**src/rtl/shared_arith_scheduler.sv**
```systemverilog
// Round-robin scheduler sharing one ADD / iterative shift-add MUL unit
// between N requesters; one transaction in flight, tagged response.
module shared_arith_scheduler #(
  parameter int N = 4,
  parameter int W = 10
) (
  input  logic                                  i_clk,
  input  logic                                  i_rst,
  input  logic [N-1:0]                          i_req_valid,
  output logic [N-1:0]                          o_req_ready,
  input  logic [N-1:0]                          i_req_op,
  input  logic [N*W-1:0]                        i_req_a,
  input  logic [N*W-1:0]                        i_req_b,
  output logic                                  o_resp_valid,
  input  logic                                  i_resp_ready,
  output logic [((N > 1) ? $clog2(N) : 1)-1:0]  o_resp_id,
  output logic [W-1:0]                          o_resp_data,
  output logic                                  o_resp_ovf,
  output logic                                  o_busy
);

  localparam int IDW = (N > 1) ? $clog2(N) : 1;
  localparam int CW  = (W > 1) ? $clog2(W) : 1;

  typedef enum logic [1:0] {
    S_IDLE,
    S_EXEC,
    S_RESP
  } state_t;

  state_t           state_q, state_d;
  logic [IDW-1:0]   rr_q, rr_d;
  logic [IDW-1:0]   id_q, id_d;
  logic             op_q, op_d;
  logic [2*W-1:0]   mcand_q, mcand_d;
  logic [W-1:0]     mplier_q, mplier_d;
  logic [2*W-1:0]   acc_q, acc_d;
  logic [CW-1:0]    cnt_q, cnt_d;
  logic             rvalid_q, rvalid_d;
  logic [IDW-1:0]   rid_q, rid_d;
  logic [W-1:0]     rdata_q, rdata_d;
  logic             rovf_q, rovf_d;

  logic             gnt_found;
  logic [IDW-1:0]   gnt_idx;
  logic [W:0]       sum_c;
  logic [2*W-1:0]   acc_nx;

  // First valid requester at or after rr_q, wrapping.
  always_comb begin
    gnt_found = 1'b0;
    gnt_idx   = '0;
    for (int i = 0; i < N; i++) begin
      if (!gnt_found && i_req_valid[(int'(rr_q) + i) % N]) begin
        gnt_found = 1'b1;
        gnt_idx   = IDW'((int'(rr_q) + i) % N);
      end
    end
  end

  always_comb begin
    o_req_ready = '0;
    if (state_q == S_IDLE && gnt_found && !i_rst)
      o_req_ready = N'(1) << gnt_idx;
  end

  always_comb begin
    state_d  = state_q;
    rr_d     = rr_q;
    id_d     = id_q;
    op_d     = op_q;
    mcand_d  = mcand_q;
    mplier_d = mplier_q;
    acc_d    = acc_q;
    cnt_d    = cnt_q;
    rvalid_d = rvalid_q;
    rid_d    = rid_q;
    rdata_d  = rdata_q;
    rovf_d   = rovf_q;
    sum_c    = {1'b0, mcand_q[W-1:0]} + {1'b0, mplier_q};
    acc_nx   = acc_q + (mplier_q[0] ? mcand_q : '0);
    unique case (state_q)
      S_IDLE: begin
        if (gnt_found) begin
          op_d     = i_req_op[gnt_idx];
          mcand_d  = {{W{1'b0}}, i_req_a[int'(gnt_idx)*W +: W]};
          mplier_d = i_req_b[int'(gnt_idx)*W +: W];
          acc_d    = '0;
          cnt_d    = '0;
          id_d     = gnt_idx;
          rr_d     = IDW'((int'(gnt_idx) + 1) % N);
          state_d  = S_EXEC;
        end
      end
      S_EXEC: begin
        if (!op_q) begin
          rdata_d  = sum_c[W-1:0];
          rovf_d   = sum_c[W];
          rid_d    = id_q;
          rvalid_d = 1'b1;
          state_d  = S_RESP;
        end else begin
          acc_d    = acc_nx;
          mcand_d  = mcand_q << 1;
          mplier_d = mplier_q >> 1;
          cnt_d    = cnt_q + 1'b1;
          if (cnt_q == CW'(W - 1)) begin
            rdata_d  = acc_nx[W-1:0];
            rovf_d   = |acc_nx[2*W-1:W];
            rid_d    = id_q;
            rvalid_d = 1'b1;
            state_d  = S_RESP;
          end
        end
      end
      S_RESP: begin
        if (i_resp_ready) begin
          rvalid_d = 1'b0;
          state_d  = S_IDLE;
        end
      end
      default: state_d = S_IDLE;
    endcase
  end

  always_ff @(posedge i_clk or posedge i_rst) begin
    if (i_rst) begin
      state_q  <= S_IDLE;
      rr_q     <= '0;
      id_q     <= '0;
      op_q     <= 1'b0;
      mcand_q  <= '0;
      mplier_q <= '0;
      acc_q    <= '0;
      cnt_q    <= '0;
      rvalid_q <= 1'b0;
      rid_q    <= '0;
      rdata_q  <= '0;
      rovf_q   <= 1'b0;
    end else begin
      state_q  <= state_d;
      rr_q     <= rr_d;
      id_q     <= id_d;
      op_q     <= op_d;
      mcand_q  <= mcand_d;
      mplier_q <= mplier_d;
      acc_q    <= acc_d;
      cnt_q    <= cnt_d;
      rvalid_q <= rvalid_d;
      rid_q    <= rid_d;
      rdata_q  <= rdata_d;
      rovf_q   <= rovf_d;
    end
  end

  assign o_resp_valid = rvalid_q;
  assign o_resp_id    = rid_q;
  assign o_resp_data  = rdata_q;
  assign o_resp_ovf   = rovf_q;
  assign o_busy       = (state_q != S_IDLE);

endmodule

```
**config.mk**
```make
export PLATFORM = ihp-sg13g2
export DESIGN_NAME = shared_arith_scheduler
export DESIGN_NICKNAME = d
export VERILOG_FILES = /design/src/rtl/shared_arith_scheduler.sv
export SDC_FILE = /design/constraint.sdc
export NUM_CORES = 1
export LEC_CHECK = 0
export BUFFER_PORTS_ARGS = -buffer_cell sg13g2_buf_2
export CAP_MARGIN = 10
export CORE_MARGIN = 35
export CORE_UTILIZATION = 43
export CTS_BUF_LIST = sg13g2_buf_8
export DETAILED_ROUTE_END_ITERATION = 8
export GPL_ROUTABILITY_DRIVEN = 0
export PLACE_DENSITY_LB_ADDON = 0.1
export SLEW_MARGIN = 30
export SYNTH_ARGS = -nofsm -noshare
export SYNTH_HDL_FRONTEND = slang
export SYNTH_SLANG_ARGS = --single-unit
```
**constraint.sdc**
```tcl
create_clock -name i_clk -period 4.7 [get_ports i_clk]
set_input_delay 0.705 -clock i_clk [delete_from_list [all_inputs] [get_ports i_clk]]
set_output_delay 0.705 -clock i_clk [all_outputs]
set_load 0.02 [all_outputs]
```
==> results of run 1 <==
[routing by layer]
layer / track usage / share of wire
Metal2: 0.161 / 0.48
Metal3: 0.125 / 0.49
Metal4: 0.000237 / 0.027
Metal5: 0 / 0
[layout make-up]
cell class | count | area [um^2] | share of cell area
Sequential cell | 75 | 3670 | 0.293
Multi-Input combinational cell | 606 | 6590 | 0.526
Inverter | 35 | 191 | 0.0152
Clock buffer | 17 | 401 | 0.0320
Timing Repair Buffer | 199 | 1640 | 0.131
Clock inverter | 5 | 27.2 | 0.00217
[worst min-delay path: cells and delay by family, from the launching register on]
kind	cells	cell delay, ns
simple gates	1	0.04
compound gates	1	0.04
flops	1	0.18
[sequential cells by signal (all words and copies together) (netlist names)]
| signal | cells |
|---|---|
| o_resp_id | 2 |
| cnt_q | 4 |
| mcand_q | 20 |
| o_resp_valid | 1 |
| o_resp_ovf | 1 |
| acc_q | 20 |
| op_q | 1 |
| o_resp_data | 10 |
| state_q | 2 |
| rr_q | 2 |
| mplier_q | 10 |
| id_q | 2 |
[power by group]
part | internal, mW | switching, mW | total (mW)
registers | 1.19 | 0.148 | 1.34
clock network | 0.266 | 0.182 | 0.449
logic | 0.661 | 0.947 | 1.61
total | 2.12 | 1.28 | 3.40
[cell usage in the layout, fill, tap and decap left out, drive strengths merged]
| master | netlist | final |
|---|---|---|
| buf | 86 | 216 |
| o21ai | 98 | 98 |
| nand2 | 83 | 83 |
| dfrbpq | 75 | 75 |
| a21oi | 64 | 64 |
| nor2 | 52 | 52 |
| nand3 | 42 | 42 |
| inv | 35 | 40 |
| and2 | 36 | 36 |
| xnor2 | 33 | 33 |
| a221oi | 23 | 23 |
| a21o | 22 | 22 |
| nor3 | 21 | 21 |
| mux4 | 21 | 21 |
| xor2 | 20 | 20 |
| nor4 | 15 | 15 |
| nor2b | 13 | 13 |
| a22oi | 12 | 12 |
| or2 | 10 | 10 |
| mux2 | 10 | 10 |
| nand2b | 8 | 8 |
| nand4 | 7 | 7 |
| nand3b | 5 | 5 |
| or3 | 4 | 4 |
| and4 | 4 | 4 |
| and3 | 3 | 3 |
[through the flow]
step | hold slack [ns] | std cells | power [mW]
after floorplan | 0.262 | 802 | 2.51
after global placement | 0.274 | 915 | 2.93
after detailed placement | 0.277 | 915 | 2.96
after CTS | 0.286 | 937 | 3.41
after global routing | 0.306 | 937 | 3.63
final | 0.286 | 937 | 3.40
[cell families (layout without fill, tap and decap cells)]
family,count (synthesis),after routing,synth area share
AO/OA/AOI/OAI,219,219,0.199
XOR/XNOR,53,53,0.0689
AND/OR/NAND/NOR,303,303,0.235
buffers and inverters,121,256,0.0803
multiplexers,31,31,0.0879
flip-flops,75,75,0.329
[worst paths after layout]
path	endpoint	start	slack [ns]
max	o_req_ready[3]	i_req_valid[0]	2.01
min	o_resp_data[2]	o_resp_data[2]	0.29
max reg2reg	acc_q[19]	acc_q[0]	2.15
min reg2reg	o_resp_data[2]	o_resp_data[2]	0.29
max in group asynchronous	acc_q[19]	i_rst	2.85
min in group asynchronous	mplier_q[8]	i_rst	0.96
==> out/metrics.json, run 1 <==
{
  "timing": {
    "report.final.slew_viol_count": 0,
    "setup_repair_after_global_routing_missed_its_margin": "false",
    "slew_headroom": 0.780,
    "final.period_utilization": 0.573,
    "timing.clock.skew_ns": 0.00940,
    "pins_over_their_fanout_limit": 1,
    "worst-slew-pin-transition_ns": 0.552,
    "postLayoutSetupSlackWorst_ns": 2.01,
    "period_minus_slack_ns": 2.69,
    "finalSetupTns_ns": 0,
    "setup_viol_count_final": 0,
    "finalHoldViolations": 0,
    "maximum_operating_frequency_mhz": 371
  },
  "setup_path": {
    "worst_ep_arrival_time_ns": 1.99,
    "r2r.worst_path.cells": 11,
    "criticalPathCategory": "in -> out",
    "timing.critical_path.buf_inv": 4,
    "cp_max_fo": 8,
    "endpoint_kind": "output pin",
    "timing.critical_path.slowest_stage_cell": "a221oi_1",
    "most_frequent_cp_cell": "buf_2",
    "worstPathCellList": "buf_2 -> mux2_1 -> a221oi_1 -> inv_1 -> buf_1 -> nor4_1 -> buf_2",
    "crit_required_ns": 3.99,
    "critPathLaunchType": "input port",
    "timing.critical_path.slowest_cell_delay_ns": 0.30,
    "cp_num_cells": 7,
    "top_family_by_delay_on_critical_path": "buffers and inverters"
  },
  "route": {
    "drtPass1Iterations": 4,
    "avgRoutedWirePerCell_um": 31.0,
    "metal3_wirelength_mm": 14.3,
    "routed-via-count": 6165,
    "route.metal4.wl_um": 776,
    "postRouteAntennaNets": 0,
    "metal2_length_mm": 14.0,
    "drt_drc_violations_left": 0,
    "first_iter_violations": 349,
    "vias_per_cell": 6.58,
    "wirelength_mm": 29.1
  },
  "clock_network": {
    "clock_tree.htree_level_count": 4,
    "cts.repair_timing.setup_buffer_count": 0,
    "clock_tree_from_tritoncts": "built",
    "worstSkewPairLatency_ns": 0.23,
    "cts_made_buffers": 17,
    "cts.sink_count": 75,
    "cts-resized-gates": 0,
    "cts_hold_repair.buffers": 0,
    "cts_max_path_bufs": 2,
    "clk_root_buffer_cell": "buf_8",
    "clk_transition_reported_paths_ns": 0.03
  },
  "global_routing": {
    "globalRoute.totalOverflow": 0,
    "maximum_number_of_pins_on_one_net_before_global_route_repair": 17,
    "antenna_found_initial": 0,
    "vias_in_the_first_global_route": 6253,
    "grt_pass1_wl_mm": 43.8,
    "track_usage": 0.0707
  },
  "layout": {
    "ant_diodes": 0,
    "design.final.nets": 1025,
    "synth_to_layout_area_growth_pct": 12.2,
    "drive_above_1_share": 0.138,
    "finish.instance_area_mm2": 0.0125,
    "final_core_utilization": 0.503,
    "final.fill_count": 1501
  },
  "yosys": {
    "ys_dominant_reg_cell": "dfrbpq_1",
    "yosysMostFrequentCell": "o21ai_1",
    "synth_top_area_cell": "dfrbpq_1",
    "synth_area_mm2": 0.0112,
    "synthesis.nets": 893,
    "ys.warnings.count": 1,
    "postSynthRegisterBits": 75,
    "ys_seq_area_frac": 0.329,
    "synthDominantCellAreaShare": 0.329,
    "ys_top_cells_by_count": "98 x o21ai_1, 83 x nand2_1, 75 x buf_1, 75 x dfrbpq_1, 63 x a21oi_1",
    "synthCells": 802,
    "synth.distinct_cells": 33,
    "syn-mean-instance-area_um2": 13.9,
    "synth.area.top_cells": "dfrbpq_1 33%, o21ai_1 8.0%, mux4_1 7.2%, nand2_1 5.4%, a21oi_1 5.1%"
  },
  "floorplanning": {
    "area_enclosed_by_the_die_boundary_mm2": 0.0534,
    "fp.coreArea_mm2": 0.0249,
    "fp.dieH_um": 231,
    "ioPinCount": 110,
    "well_tap_count": 0,
    "floorplan.initialDensity": 0.448,
    "die_width_um": 231,
    "placementRows": 41
  },
  "place": {
    "detailedPlacementHpwl_mm": 23.9,
    "dpl_worst_slack_ns": 2.01,
    "placedInstanceArea_mm2": 0.0121,
    "port-buffer-count": 109
  },
  "outcome": {
    "violated_checks": "max-fanout violations",
    "outcome": "finished, violations left"
  },
  "power": {
    "power.ir.vdd_worst_v": 0.00398,
    "cellPowerDensity_mw_per_mm2": 271,
    "leakagePower_nw": 831
  },
  "worst_hold_path": {
    "whs_path_depth": 2,
    "worstHoldPathType": "reg -> reg"
  },
  "job": {
    "maxCapViolCount": 0
  }
}
No activity file was read; power rests on OpenSTA's default activity.
==> run 2: changes to the inputs <==
==> constraint.sdc (replaced) <==
create_clock -name i_clk -period 2.3 [get_ports i_clk]
set_input_delay 0.345 -clock i_clk [delete_from_list [all_inputs] [get_ports i_clk]]
set_output_delay 0.345 -clock i_clk [all_outputs]
set_load 0.02 [all_outputs]
==> run 2 against run 1 <==
  * The run still ends with max-fanout violations unresolved
  * Combinational power rose by 100%
  * Via count rose by 0.60%
  * Die area did not move
  * Critical path depth rose by 6
  * Cell area rose by 0.85%
  * Final cell count rose by 1.4%
  * Worst setup slack got worse by 1.9 ns
  * Global-route usage barely moved
  * Largest cell class unchanged
  * Highest routed layer is now Metal5
==> out/metrics.json, run 2 (synthesis gave the netlist of run 1 again) <==
{
  "outcome": {
    "outcome": "finished, violations left",
    "violated_checks": "max-fanout violations"
  },
  "floorplanning": {
    "floorplan.initialDensity": 0.448,
    "ioPinCount": 110,
    "well_tap_count": 0,
    "fp.coreArea_mm2": 0.0249,
    "placementRows": 41,
    "area_enclosed_by_the_die_boundary_mm2": 0.0534,
    "die_width_um": 231,
    "fp.dieH_um": 231
  },
  "worst_hold_path": {
    "min_to": "state_q[1]",
    "whs_path_depth": 2,
    "worstHoldPathType": "in -> reg",
    "worstHoldStart": "i_resp_ready"
  },
  "timing": {
    "postLayoutSetupSlackWorst_ns": 0.123,
    "final.period_utilization": 0.946,
    "setup_viol_count_final": 0,
    "finalSetupTns_ns": 0,
    "timing.clock.skew_ns": 0.00402,
    "worst-slew-pin-transition_ns": 0.383,
    "report.final.slew_viol_count": 0,
    "period_minus_slack_ns": 2.18,
    "slew_headroom": 0.847,
    "maximum_operating_frequency_mhz": 459,
    "finalHoldViolations": 0,
    "hold_slack_ns": 0.265,
    "pins_over_their_fanout_limit": 1
  },
  "clock_network": {
    "cts_max_path_bufs": 2,
    "clk_root_buffer_cell": "buf_8",
    "clk_transition_reported_paths_ns": 0.03,
    "cts-resized-gates": 0,
    "worstSkewPairLatency_ns": 0.23,
    "cts_hold_repair.buffers": 0,
    "clock_tree.htree_level_count": 4,
    "clock_tree_from_tritoncts": "built",
    "cts.sink_count": 75,
    "cts_made_buffers": 17
  },
  "setup_path": {
    "criticalPathCategory": "reg -> reg",
    "cp_max_fo": 6,
    "r2r_start": "acc_q[0]",
    "r2r.worst_path.cells": 13,
    "endpoint_kind": "flop",
    "regToRegEndpoint": "acc_q[19]",
    "critPathLaunchType": "flop",
    "worst_ep_arrival_time_ns": 2.29,
    "timing.reg2reg.setup_slack_ns": 0.12,
    "crit_required_ns": 2.41
  },
  "power": {
    "leakagePower_nw": 825,
    "power.ir.vdd_worst_v": 0.00727,
    "cellPowerDensity_mw_per_mm2": 552,
    "total_power_mw": 6.97
  },
  "layout": {
    "design.final.nets": 1038,
    "multiInputGateArea_mm2": 0.00659,
    "final.fill_count": 1497,
    "finish.instance_area_mm2": 0.0126,
    "ant_diodes": 0,
    "synth_to_layout_area_growth_pct": 13.2,
    "fin_cells": 950,
    "final_core_utilization": 0.507,
    "layout_common_cells": "116 x buf_2, 98 x o21ai_1, 96 x buf_1, 83 x nand2_1, 75 x dfrbpq_1",
    "drive_above_1_share": 0.143,
    "ff_latch_area_mm2": 0.00367,
    "largest_registers": "acc_q x20, mcand_q x20",
    "layout_commonest_cell": "buf_2"
  },
  "route": {
    "first_iter_violations": 293,
    "wirelength_mm": 29.1,
    "avgRoutedWirePerCell_um": 30.6,
    "vias_per_cell": 6.53,
    "drtPass1Iterations": 4,
    "route.metal4.wl_um": 800,
    "drt_drc_violations_left": 0,
    "metal2_length_mm": 14.5,
    "postRouteAntennaNets": 0,
    "metal3_wirelength_mm": 13.7,
    "routed-via-count": 6202
  },
  "place": {
    "dpl_worst_slack_ns": 0.0477,
    "placedInstanceArea_mm2": 0.0122,
    "dp_cells": 924,
    "detailedPlacementHpwl_mm": 23.9,
    "port-buffer-count": 109
  },
  "global_routing": {
    "track_usage": 0.0704,
    "globalRoute.totalOverflow": 0,
    "antenna_found_initial": 0,
    "maximum_number_of_pins_on_one_net_before_global_route_repair": 17,
    "vias_in_the_first_global_route": 6336,
    "grt_pass1_wl_mm": 44.1
  },
  "job": {
    "maxCapViolCount": 0
  }
}
run 2: cell types whose count changed in the layout (fill, tap and decap cells not counted):
cell | before | now
buf_2 | 109 | 116
buf_1 | 90 | 96
run 2: worst max-delay path by stage:
stage                          start   endpoint  slack [ns]  depth (start not counted)
final                       acc_q[0]  acc_q[19]        0.12                         13
after global routing        acc_q[0]  acc_q[19]       -0.04                         13
after CTS                 mcand_q[1]  acc_q[19]        0.03                         12
after detailed placement    acc_q[0]  acc_q[19]        0.05                         12
after global placement      acc_q[0]  acc_q[19]        0.17                         12
after floorplan           mcand_q[0]  acc_q[19]        0.30                         14
run 2: final cells by class:
cell class,instances,area share
repair buffers,212,0.138
clock buffers,17,0.0317
clock inverters,5,0.00215
multi-input cells,606,0.522
flip-flops and latches,75,0.291
inverters,35,0.0151
run 2: report_power, final:
| group | switching (mW) | internal, mW |
|---|---|---|
| sequential | 0.313 | 2.44 |
| clock | 0.378 | 0.544 |
| combinational | 1.92 | 1.38 |
run 2: critical path, cell delays in order (launching register included):
cell      delay (ns)
dfrbpq_1        0.23
a22oi_1         0.10
o21ai_1         0.20
a21oi_2         0.09
a221oi_1        0.21
buf_1           0.20
o21ai_1         0.15
a221oi_1        0.18
buf_1           0.13
nor4_1          0.06
nor4_2          0.14
xor2_1          0.15
a21o_2          0.13
nand3_1         0.07
run 2: repair_timing:
action,4_1_cts,5_1_grt
setup endpoints to repair,0,4
hold endpoints to repair,0,0
setup buffers,0,4
run 2: per-layer routing:
layer,up-vias,GRT usage,share of wire
Metal1,3168,-,-
Metal2,2874,0.163,0.50
Metal3,156,0.122,0.47
Metal4,4,0.0000790,0.028
Metal5,-,0,0.00062
==> run 3: changes to the inputs <==
==> constraint.sdc (replaced) <==
create_clock -name i_clk -period 2.3 [get_ports i_clk]
set_input_delay 0.23 -clock i_clk [delete_from_list [all_inputs] [get_ports i_clk]]
set_output_delay 0.23 -clock i_clk [all_outputs]
set_load 0.02 [all_outputs]
==> run 3 against run 2 <==
  * The flow still finishes with violations (max-fanout violations)
  * Cell area hardly changed
  * Global-route usage hardly changed
  * Utilization hardly changed
  * Critical path depth stayed put
  * Flip-flop and latch count stayed put
  * First-iteration DRC count is 18% higher
  * Critical endpoint unchanged
  * Largest cell class unchanged
  * Largest power group unchanged
==> out/metrics.json, run 3 (synthesis gave the netlist of run 1 again) <==
{
  "setup_path": {
    "regToRegEndpoint": "acc_q[19]",
    "cp_max_fo": 7,
    "timing.reg2reg.setup_slack_ns": 0.17,
    "r2r_start": "mplier_q[0]",
    "r2r.worst_path.cells": 13,
    "crit_required_ns": 2.41,
    "worst_ep_arrival_time_ns": 2.24,
    "startpoint": "mplier_q[0]",
    "cp-endpoint": "acc_q[19]",
    "criticalPathCategory": "reg -> reg",
    "endpoint_kind": "flop",
    "critPathLaunchType": "flop"
  },
  "route": {
    "wirelength_mm": 29.1,
    "drt_drc_violations_left": 0,
    "routed-via-count": 6303,
    "first_iter_violations": 346,
    "vias_per_cell": 6.65,
    "avgRoutedWirePerCell_um": 30.7,
    "drtPass1Iterations": 5,
    "postRouteAntennaNets": 0
  },
  "clock_network": {
    "worstSkewPairLatency_ns": 0.24,
    "clock_tree.htree_level_count": 4,
    "cts.sink_count": 75,
    "cts_made_buffers": 17,
    "clk_root_buffer_cell": "buf_8",
    "cts_hold_repair.buffers": 0,
    "clock_tree_from_tritoncts": "built",
    "cts_max_path_bufs": 2,
    "clk_transition_reported_paths_ns": 0.03
  },
  "floorplanning": {
    "well_tap_count": 0,
    "floorplan.initialDensity": 0.448,
    "area_enclosed_by_the_die_boundary_mm2": 0.0534,
    "fp.dieH_um": 231,
    "ioPinCount": 110,
    "fp.coreArea_mm2": 0.0249,
    "placementRows": 41,
    "die_width_um": 231
  },
  "layout": {
    "layout_common_cells": "119 x buf_2, 98 x o21ai_1, 91 x buf_1, 83 x nand2_1, 75 x dfrbpq_1",
    "design.final.nets": 1036,
    "largest_registers": "acc_q x20, mcand_q x20",
    "ant_diodes": 0,
    "synth_to_layout_area_growth_pct": 13.1,
    "final.fill_count": 1518,
    "layout_commonest_cell": "buf_2",
    "drive_above_1_share": 0.147
  },
  "timing": {
    "timing.clock.skew_ns": 0.00959,
    "report.final.slew_viol_count": 0,
    "setup_repair_after_global_routing_missed_its_margin": "false",
    "slew_headroom": 0.826,
    "finalSetupTns_ns": 0,
    "postLayoutSetupSlackWorst_ns": 0.173,
    "hold_slack_ns": 0.155,
    "worst-slew-pin-transition_ns": 0.436,
    "pins_over_their_fanout_limit": 1,
    "final.period_utilization": 0.925,
    "period_minus_slack_ns": 2.13,
    "finalHoldViolations": 0,
    "setup_viol_count_final": 0,
    "maximum_operating_frequency_mhz": 470
  },
  "place": {
    "dpl_worst_slack_ns": 0.0636,
    "port-buffer-count": 109,
    "detailedPlacementHpwl_mm": 23.9
  },
  "power": {
    "power.ir.vdd_worst_v": 0.00598,
    "leakagePower_nw": 824,
    "total_power_mw": 6.96,
    "cellPowerDensity_mw_per_mm2": 551
  },
  "global_routing": {
    "antenna_found_initial": 0,
    "vias_in_the_first_global_route": 6306,
    "track_usage": 0.0702,
    "maximum_number_of_pins_on_one_net_before_global_route_repair": 17,
    "grt_pass1_wl_mm": 43.8,
    "globalRoute.totalOverflow": 0
  },
  "outcome": {
    "violated_checks": "max-fanout violations",
    "outcome": "finished, violations left"
  },
  "job": {
    "maxCapViolCount": 0
  },
  "worst_hold_path": {
    "worstHoldPathType": "in -> reg"
  }
}
run 3: cell types whose count changed in the layout (fill, tap and decap cells not counted), sizes merged:
cell,change
buf,-2
run 3: final cells by class:
| cell class | count | area [um^2] | area share |
|---|---|---|---|
| Multi-Input combinational cell | 606 | 6590 | 0.522 |
| Sequential cell | 75 | 3670 | 0.291 |
| Timing Repair Buffer | 210 | 1740 | 0.138 |
| Clock buffer | 17 | 401 | 0.0318 |
| Inverter | 35 | 191 | 0.0151 |
| Clock inverter | 5 | 27.2 | 0.00216 |
run 3: worst min path at each step:
stage,slack [ns],start,depth (start not counted),endpoint
after CTS,0.13,i_resp_ready,2,state_q[1]
after floorplan,0.26,id_q[0],2,id_q[0]
final,0.16,i_resp_ready,2,state_q[1]
after global routing,0.13,i_resp_ready,2,state_q[1]
after global placement,0.27,o_resp_data[1],2,o_resp_data[1]
after detailed placement,0.28,o_resp_data[0],2,o_resp_data[0]
run 3: power breakdown:
part	total [mW]	switching, mW	internal (mW)
registers	2.76	0.321	2.44
logic	3.28	1.90	1.38
clock network	0.920	0.376	0.544
total	6.96	2.60	4.36
run 3: repair_timing:
action,in CTS,in global routing
setup buffers,0,4
endpoints found under the setup margin,0,3
resized for setup,0,1
run 3: routing by layer:
| metal | share of wire | vias up | track usage | wire, um |
|---|---|---|---|---|
| Metal1 | - | 3172 | - | - |
| Metal2 | 0.49 | 2952 | 0.161 | 14400 |
| Metal3 | 0.48 | 175 | 0.123 | 13900 |
| Metal4 | 0.028 | 4 | 0 | 813 |
| Metal5 | 0.0013 | - | 0 | 38 |
run 3: metrics by stage:
stage | std cells | util | cell area, um^2
floorplan | 802 | - | 11200
global placement | 922 | 0.488 | 12200
detailed placement | 922 | 0.488 | 12200
CTS | 944 | 0.505 | 12600
global route | 948 | 0.507 | 12600
finish | 948 | 0.507 | 12600
run 3: worst max-delay path, stage by stage (launching register included):
cell and delay, ns:
dfrbpq_1 0.25, buf_1 0.19, buf_1 0.17, nor2_1 0.05
a221oi_1 0.17, and4_1 0.20, o21ai_1 0.12, a221oi_1 0.15
buf_2 0.12, nor4_1 0.06, nor4_2 0.15, xor2_1 0.16
a21o_2 0.13, nand3_1 0.07
